--- src/rtl/rvv_xrf_wb_pkg.sv ---
// Shared types for the scalar-regfile writeback serializer.
// One buffered entry is a destination register index plus its data.
package rvv_xrf_wb_pkg;

  localparam int XRF_ADDR_W = 5;
  localparam int XRF_DATA_W = 32;

  typedef struct packed {
    logic [XRF_ADDR_W-1:0] addr;
    logic [XRF_DATA_W-1:0] data;
  } xrf_wb_t;

  localparam int XRF_WB_W = $bits(xrf_wb_t);

endpackage

--- src/rtl/rvv_mpush_fifo.sv ---
// Circular FIFO that accepts up to NUM_PORTS compacted entries per cycle
// and releases one entry per cycle from a fall-through head.
module rvv_mpush_fifo #(
  parameter int  DEPTH     = 8,
  parameter int  NUM_PORTS = 4,
  parameter type T         = logic,
  localparam int PTR_W     = $clog2(DEPTH),
  localparam int CNT_W     = PTR_W + 1,
  localparam int PN_W      = $clog2(NUM_PORTS + 1)
) (
  input  logic                      clk,
  input  logic                      rstn,
  input  T     [NUM_PORTS-1:0]      push_data,
  input  logic [PN_W-1:0]           push_n,
  input  logic                      pop,
  output T                          head,
  output logic [CNT_W-1:0]          count
);

  T                 mem_q [DEPTH];
  logic [PTR_W-1:0] wr_ptr_q, wr_ptr_d;
  logic [PTR_W-1:0] rd_ptr_q, rd_ptr_d;
  logic [CNT_W-1:0] count_q, count_d;
  logic [PTR_W-1:0] slot [NUM_PORTS];

  // Slot indices wrap naturally, so a multi-entry push may straddle the end.
  always_comb begin
    for (int i = 0; i < NUM_PORTS; i++) begin
      slot[i] = wr_ptr_q + PTR_W'(i);
    end
    wr_ptr_d = wr_ptr_q + PTR_W'(push_n);
    rd_ptr_d = rd_ptr_q + PTR_W'(pop);
    count_d  = count_q + CNT_W'(push_n) - CNT_W'(pop);
  end

  always_ff @(posedge clk) begin
    if (!rstn) begin
      wr_ptr_q <= '0;
      rd_ptr_q <= '0;
      count_q  <= '0;
    end else begin
      wr_ptr_q <= wr_ptr_d;
      rd_ptr_q <= rd_ptr_d;
      count_q  <= count_d;
    end
  end

  // Storage carries no reset; occupancy alone decides what is meaningful.
  always_ff @(posedge clk) begin
    for (int i = 0; i < NUM_PORTS; i++) begin
      if (PN_W'(i) < push_n) begin
        mem_q[slot[i]] <= push_data[i];
      end
    end
  end

  assign head  = mem_q[rd_ptr_q];
  assign count = count_q;

endmodule

--- src/rtl/rvv_xrf_wb_serializer.sv ---
// Collects in-order retire writebacks from several lanes per cycle and
// drains them one per cycle onto the single scalar-regfile write port.
module rvv_xrf_wb_serializer
  import rvv_xrf_wb_pkg::*;
#(
  parameter int  NUM_PORTS = 4,
  parameter int  DEPTH     = 8,
  parameter int  ADDR_W    = XRF_ADDR_W,
  parameter int  DATA_W    = XRF_DATA_W,
  localparam int CNT_W     = $clog2(DEPTH) + 1
) (
  input  logic                        clk,
  input  logic                        rstn,
  input  logic [NUM_PORTS-1:0]        in_valid,
  input  logic [NUM_PORTS*ADDR_W-1:0] in_addr,
  input  logic [NUM_PORTS*DATA_W-1:0] in_data,
  output logic [NUM_PORTS-1:0]        in_ready,
  output logic                        out_valid,
  output logic [ADDR_W-1:0]           out_addr,
  output logic [DATA_W-1:0]           out_data,
  input  logic                        out_ready,
  output logic [CNT_W-1:0]            count,
  output logic                        idle
);

  localparam int PN_W = $clog2(NUM_PORTS + 1);
  localparam logic [NUM_PORTS-1:0] LANE_ONE = {{(NUM_PORTS-1){1'b0}}, 1'b1};

  xrf_wb_t [NUM_PORTS-1:0] push_vec;
  logic [PN_W-1:0]         push_n;
  logic                    pop;
  xrf_wb_t                 head;
  logic [CNT_W-1:0]        free;

  // Readiness looks only at registered occupancy, keeping out_ready off this path.
  always_comb begin
    free = CNT_W'(DEPTH) - count;
    for (int i = 0; i < NUM_PORTS; i++) begin
      in_ready[i] = rstn && (free > CNT_W'(i));
    end
  end

  // Accepted lanes writing x0 are consumed but leave a gap that is squeezed out.
  always_comb begin
    int rank;
    push_vec = '0;
    rank     = 0;
    for (int i = 0; i < NUM_PORTS; i++) begin
      if (in_valid[i] && in_ready[i] && (in_addr[i*ADDR_W +: ADDR_W] != '0)) begin
        for (int j = 0; j < NUM_PORTS; j++) begin
          if (j == rank) begin
            push_vec[j].addr = in_addr[i*ADDR_W +: ADDR_W];
            push_vec[j].data = in_data[i*DATA_W +: DATA_W];
          end
        end
        rank++;
      end
    end
    push_n = PN_W'(rank);
  end

  rvv_mpush_fifo #(
    .DEPTH     (DEPTH),
    .NUM_PORTS (NUM_PORTS),
    .T         (xrf_wb_t)
  ) u_fifo (
    .clk       (clk),
    .rstn      (rstn),
    .push_data (push_vec),
    .push_n    (push_n),
    .pop       (pop),
    .head      (head),
    .count     (count)
  );

  always_comb begin
    out_valid = rstn && (count != '0);
    out_addr  = '0;
    out_data  = '0;
    if (out_valid) begin
      out_addr = head.addr;
      out_data = head.data;
    end
  end

  assign pop  = out_valid && out_ready;
  assign idle = (count == '0) && (in_valid == '0);

  a_count_bound: assert property (@(posedge clk) disable iff (!rstn)
    count <= CNT_W'(DEPTH));

  a_valid_prefix: assert property (@(posedge clk) disable iff (!rstn)
    (in_valid & (in_valid + LANE_ONE)) == '0);

endmodule

--- config.mk ---
export PLATFORM = ihp-sg13g2
export DESIGN_NAME = rvv_xrf_wb_serializer
export DESIGN_NICKNAME = d
export VERILOG_FILES = /design/src/rtl/rvv_xrf_wb_pkg.sv /design/src/rtl/rvv_mpush_fifo.sv /design/src/rtl/rvv_xrf_wb_serializer.sv
export SDC_FILE = /design/constraint.sdc
export NUM_CORES = 1
export LEC_CHECK = 0
export BUFFER_PORTS_ARGS = -buffer_cell sg13g2_buf_2
export CORE_UTILIZATION = 59
export CTS_CLUSTER_DIAMETER = 200
export DETAILED_ROUTE_END_ITERATION = 6
export GPL_TIMING_DRIVEN = 0
export PLACE_DENSITY = 0.78
export SLEW_MARGIN = 25
export SYNTH_ARGS = -nofsm -noshare
export SYNTH_HDL_FRONTEND = slang
export SYNTH_HIERARCHICAL = 1
export SYNTH_SLANG_ARGS = --single-unit
export TNS_END_PERCENT = 50
--- constraint.sdc ---
create_clock -name clk -period 2.8 [get_ports clk]
set_clock_uncertainty 0.1 [all_clocks]
set_input_delay 0.28 -clock clk [delete_from_list [all_inputs] [get_ports clk]]
set_output_delay 0.28 -clock clk [all_outputs]
set_load 0.02 [all_outputs]
==> results of run 1 <==
[per-layer routing]
layer,track usage [%],vias up,wire length (µm)
Metal1,-,14700,-
Metal2,50.5,17200,77700
Metal4,15.0,2627,61500
Metal5,4.16,-,23700
Metal3,40.7,5783,90400
[tightest hold or removal path: stages, from the launching register on]
cell and delay (ps):
dfrbpq_1 170, inv_1 30, a22oi_1 50
[stage by stage]
step	total power (µW)	setup WS (ps)	area, µm²
2_1_floorplan	15300	203	53800
3_3_place_gp	17700	-535	55600
3_5_place_dp	18600	-2310	58200
4_1_cts	24000	-225	66400
5_1_grt	26100	-523	69600
6_report	25800	-599	69600
[Yosys cell counts, drive strengths merged]
| master | count | area (µm²) |
|---|---|---|
| xnor2 | 13 | 189 |
| dfrbpq | 306 | 15000 |
| nor2 | 133 | 980 |
| nand3b | 1 | 12.7 |
| and4 | 3 | 43.5 |
| nand3 | 36 | 327 |
| or2 | 18 | 165 |
| nand2 | 243 | 1780 |
| inv | 194 | 1060 |
| a221oi | 191 | 2770 |
| a21o | 126 | 1600 |
| mux2 | 177 | 3210 |
| buf | 498 | 6920 |
| tiehi | 1 | 7.26 |
| nor3 | 9 | 103 |
| nand4 | 2 | 21.8 |
| o21ai | 444 | 4030 |
| a21oi | 209 | 2570 |
| or3 | 74 | 940 |
| a22oi | 375 | 4070 |
| nand2b | 14 | 138 |
| xor2 | 7 | 102 |
| nor2b | 16 | 156 |
| and2 | 233 | 2110 |
| and3 | 30 | 381 |
| mux4 | 74 | 2820 |
| nor4 | 6 | 65.3 |
[what timing repair did]
action / CTS / global route
setup buffers: 134 / 82
gates resized for setup: 698 / 264
endpoints found under the setup margin: 327 / 321
pin swaps: 169 / 176
[flip-flops by register name (all words and copies together) (netlist names)]
name / cells
u_fifo/wr_ptr_q: 3
u_fifo/count: 4
u_fifo/rd_ptr_q: 3
u_fifo/mem_q: 296
[worst max-delay path by stage]
| stage | endpoint | slack [ps] | cells past startpoint |
|---|---|---|---|
| 6_report | u_fifo/mem_q[0][33] | -600 | 23 |
| 5_1_grt | u_fifo/mem_q[0][33] | -520 | 23 |
| 4_1_cts | u_fifo/mem_q[3][23] | -220 | 24 |
| 3_5_place_dp | u_fifo/mem_q[7][25] | -2310 | 24 |
| 3_3_place_gp | u_fifo/mem_q[2][26] | -540 | 19 |
| 2_1_floorplan | u_fifo/mem_q[7][32] | 200 | 19 |
[logic make-up after synthesis]
| kind of cell | synth area share [%] |
|---|---|
| DFF | 29.1 |
| other | 0.0141 |
| AOI/OAI and AO/OA | 29.2 |
| and+or+nand+nor | 14.0 |
| xor gates and xnor gates | 0.563 |
| muxes | 11.7 |
| buffers and inverters | 15.5 |
[report_power, final]
part	total [µW]	switching, µW	internal, µW
combinational	12400	6250	6170
clock	4120	1520	2600
sequential	9240	761	8480
[layout make-up]
cell class	instances	area, µm²
inverter	194	1060
antenna	1	5.44
multi-input combinational	2434	28800
fill	2982	16400
tie	306	2220
buffer	485	8240
timing repair buffer	750	12000
clock buffer	50	2270
sequential	306	15000
[cells in the final DEF (no fill, tap or decap), types with 174 or more instances in the layout]
| master | n |
|---|---|
| a221oi_1 | 191 |
| a22oi_1 | 375 |
| and2_1 | 233 |
| buf_1 | 370 |
| buf_16 | 230 |
| buf_2 | 394 |
| buf_8 | 174 |
| dfrbpq_1 | 302 |
| inv_1 | 193 |
| mux2_1 | 177 |
| nand2_1 | 237 |
| o21ai_1 | 444 |
| tiehi | 306 |
==> metrics.md, run 1 <==
| Metric | Value |
|---|---|
| Status | finished, violations left |
| Violated checks | design-rule violations, negative setup slack |
| Period utilisation layout | 121% |
| Clk buf depth | 3 |
| DRC Markers | 309 |
| Initial antenna violation count | 1 |
| Hold Path Origin | u_fifo/mem_q[3][12] |
| Die Wd | 331 µm |
| Initial DRC count | 7877 |
| CTS buffer count | 48 |
| YS warnings | 4 |
| Starting Density | 60.0% |
| Pwr Density | 371 nW/µm² |
| Largest net degree at the start of global routing | 9 |
| Worst-case reg-to-reg path depth | 23 |
| Post-route ant nets | 0 |
| Vias in the first global route | 33800 |
| Non-Filler Instances | 4526 |
| CP Cell Sequence | buf_2 > nor4_1 > nand2b_1 > buf_1 > buf_1 > buf_1 > nand2_2 > nor2_2 > buf_8 > buf_16 > a221oi_1 > buf_8 > buf_8 > o21ai_1 > buf_2 > or2_1 > buf_8 > buf_16 > buf_16 > buf_16 > a221oi_1 > o21ai_1 > mux2_1 |
| Buf+Inv Stages, Crit Path | 13 |
| Setup TNS | -109430 ps |
| Nets | 4680 |
| Worst Setup SP | in_addr[16] |
| Post-Syn Area per Cell | 15.0 µm² |
| Worst slew pin tran | 593 ps |
| Final slew viol count | 0 |
| Port-buffer cells | 201 |
| GR Overflow Total | 0 |
| Yosys reg bits | 306 |
| Root buffer cell | buf_16 |
| Worst setup margin | -599 ps |
| First-pass GRT wire length | 314000 µm |
| Number of placed cells counting well taps | 4292 |
| Sink Count | 306 |
| Die height | 331 µm |
| R2r setup slk | -590 ps |
| Cells after Synth | 3433 |
| Post-DP HPWL | 180000 µm |
| Worst R2R End | u_fifo/mem_q[0][33] |
| DIE AREA | 109000 µm² |
| Clock Latency Late Sink | 320 ps |
| Hold Vio Cnt, Final | 0 |
| Crit. End Element | register |
| CP Launch Type | input port |
| H-tree Lvls | 3 |
| Peak supply drop | 13.6 mV |
| GPL Wtd Cong | 0.651 |
| DR vias | 40200 |
| WP data required | 2890 ps |
| Hold WS | 193 ps |
| Fmax | 294 MHz |
| Crit path time final | 3400 ps |
| Clk slew on worst S/H paths | 30 ps |
| CP arrival | 3490 ps |
| Vias per cell | 8.89 |
| Total track usage | 27.1% |
| Sequential fraction of the synthesis area | 29.1% |
| Crit path max fanout | 8 |
| Hold Crit Class | register to register |
| Drt wl/cell | 56.0 µm |
| CP max stage cell | buf_1 |
| Setup violations, final | 319 |
| 1st-pass router iterations | 7 |
| Io pins | 202 |
| Final core occ | 81.0% |
| RSZ-0062 raised after global routing | yes |
| Hold Path Sink | u_fifo/mem_q[3][12] |
| CP delay by family, top | buffers and inverters |
| Layout cell share with drive strength beyond 1 | 24.2% |
| Worst path max stage delay | 270 ps |
| Num rows | 77 |
| CTS tree | built |
| Area delta synth->final | 34.9% |
| Setup CP Type | input port to register |
| RR Startpoint | u_fifo/count[0] |
| LEAKAGE | 1.82 µW |
| Min-Delay Path Depth | 2 |
| Max-slew headroom | 76.4% |
| Core area | 85900 µm² |
| Pins over their fanout limit | 0 |
| Final wirelength | 253000 µm |
| CTS hold repair buffers | 0 |
| Post-Syn Area | 51600 µm² |
| Max-cap violations | 0 |
| TAP cells | 0 |
| Synth unique cells | 39 |
Power figures use the tool's default switching activity.
==> inputs of run 2 (changes only) <==
- ABC_AREA: default -> 1
- CELL_PAD_IN_SITES_DETAIL_PLACEMENT: default -> 2
- CELL_PAD_IN_SITES_GLOBAL_PLACEMENT: default -> 2
- CORE_UTILIZATION: 59 -> 38
- CTS_CLUSTER_DIAMETER: 200 -> 30
- PLACE_DENSITY: 0.78 -> 0.83
==> metrics.md, run 2 <==
| Metric | Value |
|---|---|
| Starting Density | 38.4% (-22 points) |
| Io pins | 202 (unchanged) |
| Layout cell share with drive strength beyond 1 | 29.5% (+5.2 points) |
| Metal3 routed WL | 151000 µm (+67%) |
| Fill cells | 8712 (+190%) |
| Sequential fraction of the synthesis area | 28.3% (-0.81 points) |
| Port-buffer cells | 201 (unchanged) |
| Post-synthesis compound-gate area fraction | 24.5% (-4.6 points) |
| Number of flip-flops under the largest register name | 296 (unchanged) |
| Clk slew on worst S/H paths | 20 ps (about the same) |
| GR Overflow Total | 0 (unchanged) |
| Seq pwr share | 24.2% (-12 points) |
| Total power | 41800 µW (+62%) |
| DRC Markers | 0 (-100%) |
| CP arrival | 3570 ps (+80 ps) |
| Yosys reg bits | 306 (unchanged) |
| First-pass GRT wire length | 449000 µm (+43%) |
| Metal4 wire len | 78600 µm (+28%) |
| H-tree Lvls | 5 (+2) |
| CP Launch Type | register |
| Cells after Synth | 4759 (+39%) |
| RSZ-0062 raised after global routing | yes |
| Hold WS | 176 ps (-17.0 ps) |
| Commonest non-fill, non-tap cell in the layout | a21oi_1 |
| TAP cells | 0 (unchanged) |
| Fmax | 295 MHz (+0.33%) |
| Nets | 6174 (+32%) |
| Crit. End Element | register |
| Ys flop type | dfrbpq_1 |
| Hold Crit Class | input port to register |
| Violated checks | max-fanout violations, negative setup slack |
| Number of placed cells counting well taps | 5632 (+31%) |
| Core area | 138000 µm² (+61%) |
| Cell with the most instances after synthesis | nor2_1 |
| Vias in the first global route | 42700 (+26%) |
| Post-Syn Area per Cell | 11.1 µm² (-26%) |
| Drt wl/cell | 64.3 µm (+15%) |
| Setup CP Type | register to register |
| Non-Filler Instances | 6084 (+34%) |
| Crit path time final | 3390 ps (-11.3 ps) |
| Worst slew pin tran | 515 ps (-77.7 ps) |
| Post-route ant nets | 0 (unchanged) |
| Pins over their fanout limit | 1 (+1) |
| Post-DP HPWL | 243000 µm (+35%) |
| Clk pwr share | 30.7% (+15 points) |
| Combinational family with the most area after synthesis | simple AND/OR/NAND/NOR gates |
| Switch share | 39.3% (+6.2 points) |
| Sink Count | 306 (unchanged) |
| GPL Wtd Cong | 0.580 (-11%) |
| Commonest cells after routing, fill and taps aside | 689 x a21oi_1, 672 x nor2_1, 651 x nand2_1 |
| Post-Syn Area | 53000 µm² (+2.8%) |
| Synth area leaders | dfrbpq_1 28%, a21oi_1 13%, nor2_1 13% |
| Initial antenna violation count | 0 (-1) |
| Share of the synthesized area in the top cell type | 28.3% (-0.81 points) |
| Final wirelength | 391000 µm (+54%) |
| Clock Latency Late Sink | 410 ps (+90 ps) |
| Synth unique cells | 32 (-18%) |
| Setup violations, final | 331 (+3.8%) |
| 1st-pass router iterations | 6 (-1) |
| Antenna Cells | 0 (-1) |
| Max-cap violations | 0 (unchanged) |
| Simple-Gate Fraction of Synth Area | 31.3% (+17 points) |
| DR vias | 48500 (+21%) |
| CTS buffer count | 174 (+260%) |
| LEAKAGE | 4.40 µW (+140%) |
| Die Wd | 409 µm (+24%) |
| Die height | 409 µm (+24%) |
| Root buffer cell | buf_16 |
| Hold Vio Cnt, Final | 0 (unchanged) |
| Pwr Density | 530 nW/µm² (+43%) |
| Comb pwr share | 45.0% (-3.2 points) |
| Total track usage | 25.7% (-1.4 points) |
| Num rows | 98 (+27%) |
| Largest net degree at the start of global routing | 17 (+8) |
| YS warnings | 4 (unchanged) |
| Largest area contributor in the netlist | dfrbpq_1 |
| WP data required | 2980 ps (+90 ps) |
| DIE AREA | 167000 µm² (+53%) |
| Max-slew headroom | 79.5% (+3.1 points) |
| Sw Pwr | 16400 µW (+93%) |
| Metal2 WL | 146000 µm (+88%) |
| Clk buf depth | 4 (+1) |
| Status | finished, violations left |
| Peak supply drop | 14.0 mV (+3.4%) |
| Place WS | -1910 ps (+403 ps) |
| Period utilisation layout | 121% (-0.41 points) |
| Initial DRC count | 7315 (-7.1%) |
| Area delta synth->final | 48.8% |
| Xor and xnor area share after synthesis | 0.219% (-0.34 points) |
| Crit path max fanout | 8 (unchanged) |
| CTS hold repair buffers | 0 (unchanged) |
| Most instantiated cells after synthesis | 971 x nor2_1, 786 x a21oi_1, 751 x nand2_1, 487 x o21ai_1, 345 x inv_1 |
| Vias per cell | 7.98 (-10%) |
| CTS tree | built |
| Final slew viol count | 0 (unchanged) |
| Multiplexer share of the synthesized area | 0% (-12 points) |
| Worst setup margin | -587 ps (+11.3 ps) |
| Internal | 25400 µW (+47%) |
## run 2: cell count changes in the layout (fill, tap and decap cells not counted), sizes merged, moves of 177 or more
cell	before	now
nor2	133	1017
a21oi	209	787
nand2	243	800
a22oi	375	120
inv	194	436
and2	233	4
a221oi	191	0
buf	1285	1474
mux2	177	0
## run 2: path summary, 6_finish.rpt
path | startpoint | end | slack [ps] | depth (start not counted)
worst max-delay path | u_fifo/count[0] | u_fifo/mem_q[0][22] | -590 | 27
worst min-delay path | rstn | u_fifo/rd_ptr_q[2] | 180 | 4
worst max register to register | u_fifo/count[0] | u_fifo/mem_q[0][22] | -590 | 27
worst min register to register | u_fifo/mem_q[2][11] | u_fifo/mem_q[2][11] | 200 | 2
## run 2: repair_timing
action	in CTS	in global routing
gates cloned	0	0
endpoints found under the setup margin	340	329
endpoints found under the hold margin	0	0
pin swaps	111	183
gates resized for setup	819	693
setup buffers	119	124
## run 2: layout make-up
class                           count  area, µm²  area share (%)
Tie cell                          306       2220            2.81
Multi-Input combinational cell   3562      31800            40.3
Buffer                            505       7330            9.30
Timing Repair Buffer              792      11900            15.1
Clock inverter                     64        396           0.501
Sequential cell                   306      15000            19.0
Clock buffer                      177       8030            10.2
Inverter                          372       2210            2.80
## run 2: power groups by stage
stage | Sequential (µW) | Combinational (µW) | Clock (µW)
5_1_grt | 10200 | 19100 | 13000
3_5_place_dp | 9610 | 11900 | 0
6_report | 10100 | 18800 | 12900
2_1_floorplan | 9400 | 7080 | 0
3_3_place_gp | 9530 | 10800 | 0
4_1_cts | 9650 | 13900 | 12200
## run 2: logic make-up (layout without fill, tap and decap cells)
| logic type | count (synthesis) | in the layout |
|---|---|---|
| AO/OA/AOI/OAI | 1406 | 1406 |
| buffers and inverters | 890 | 1910 |
| other | 1 | 306 |
| flip-flops | 306 | 306 |
| AND/OR/NAND/NOR | 2148 | 2148 |
| XOR/XNOR | 8 | 8 |
## run 2: layer usage
metal	part of all wire [%]	up-vias	global-route usage, %
Metal5	4.0	-	2.30
Metal4	20	887	10.4
Metal3	39	6129	38.6
Metal2	37	23700	53.9
Metal1	-	17800	-
## run 2: metrics by stage
step           setup TNS [ps]  area, µm²  util [%]
6_report              -126000      78900      57.1
3_3_place_gp           -45320      57100      41.3
5_1_grt               -138470      78900      57.1
2_1_floorplan               0      55300         -
3_5_place_dp          -467160      59700      43.2
4_1_cts                 -3840      73400      53.1
## run 2: worst max-delay path: stages, from the launching register on
cell and delay [ps]:
dfrbpq_2 200, nor2_2 50, nand3_1 80, nand3_1 160, buf_2 120, buf_1 100, inv_1 100, nand2_2 130
nor2_2 140, buf_4 160, inv_4 100, nor2_2 130, buf_8 110, buf_16 70, nand2b_2 100, buf_8 100
buf_2 90, nand2_2 70, buf_8 120, nor2_2 150, buf_8 140, buf_1 120, buf_8 110, buf_8 90
a21oi_1 40, a21oi_1 170, nor2_1 130, nor2_1 80
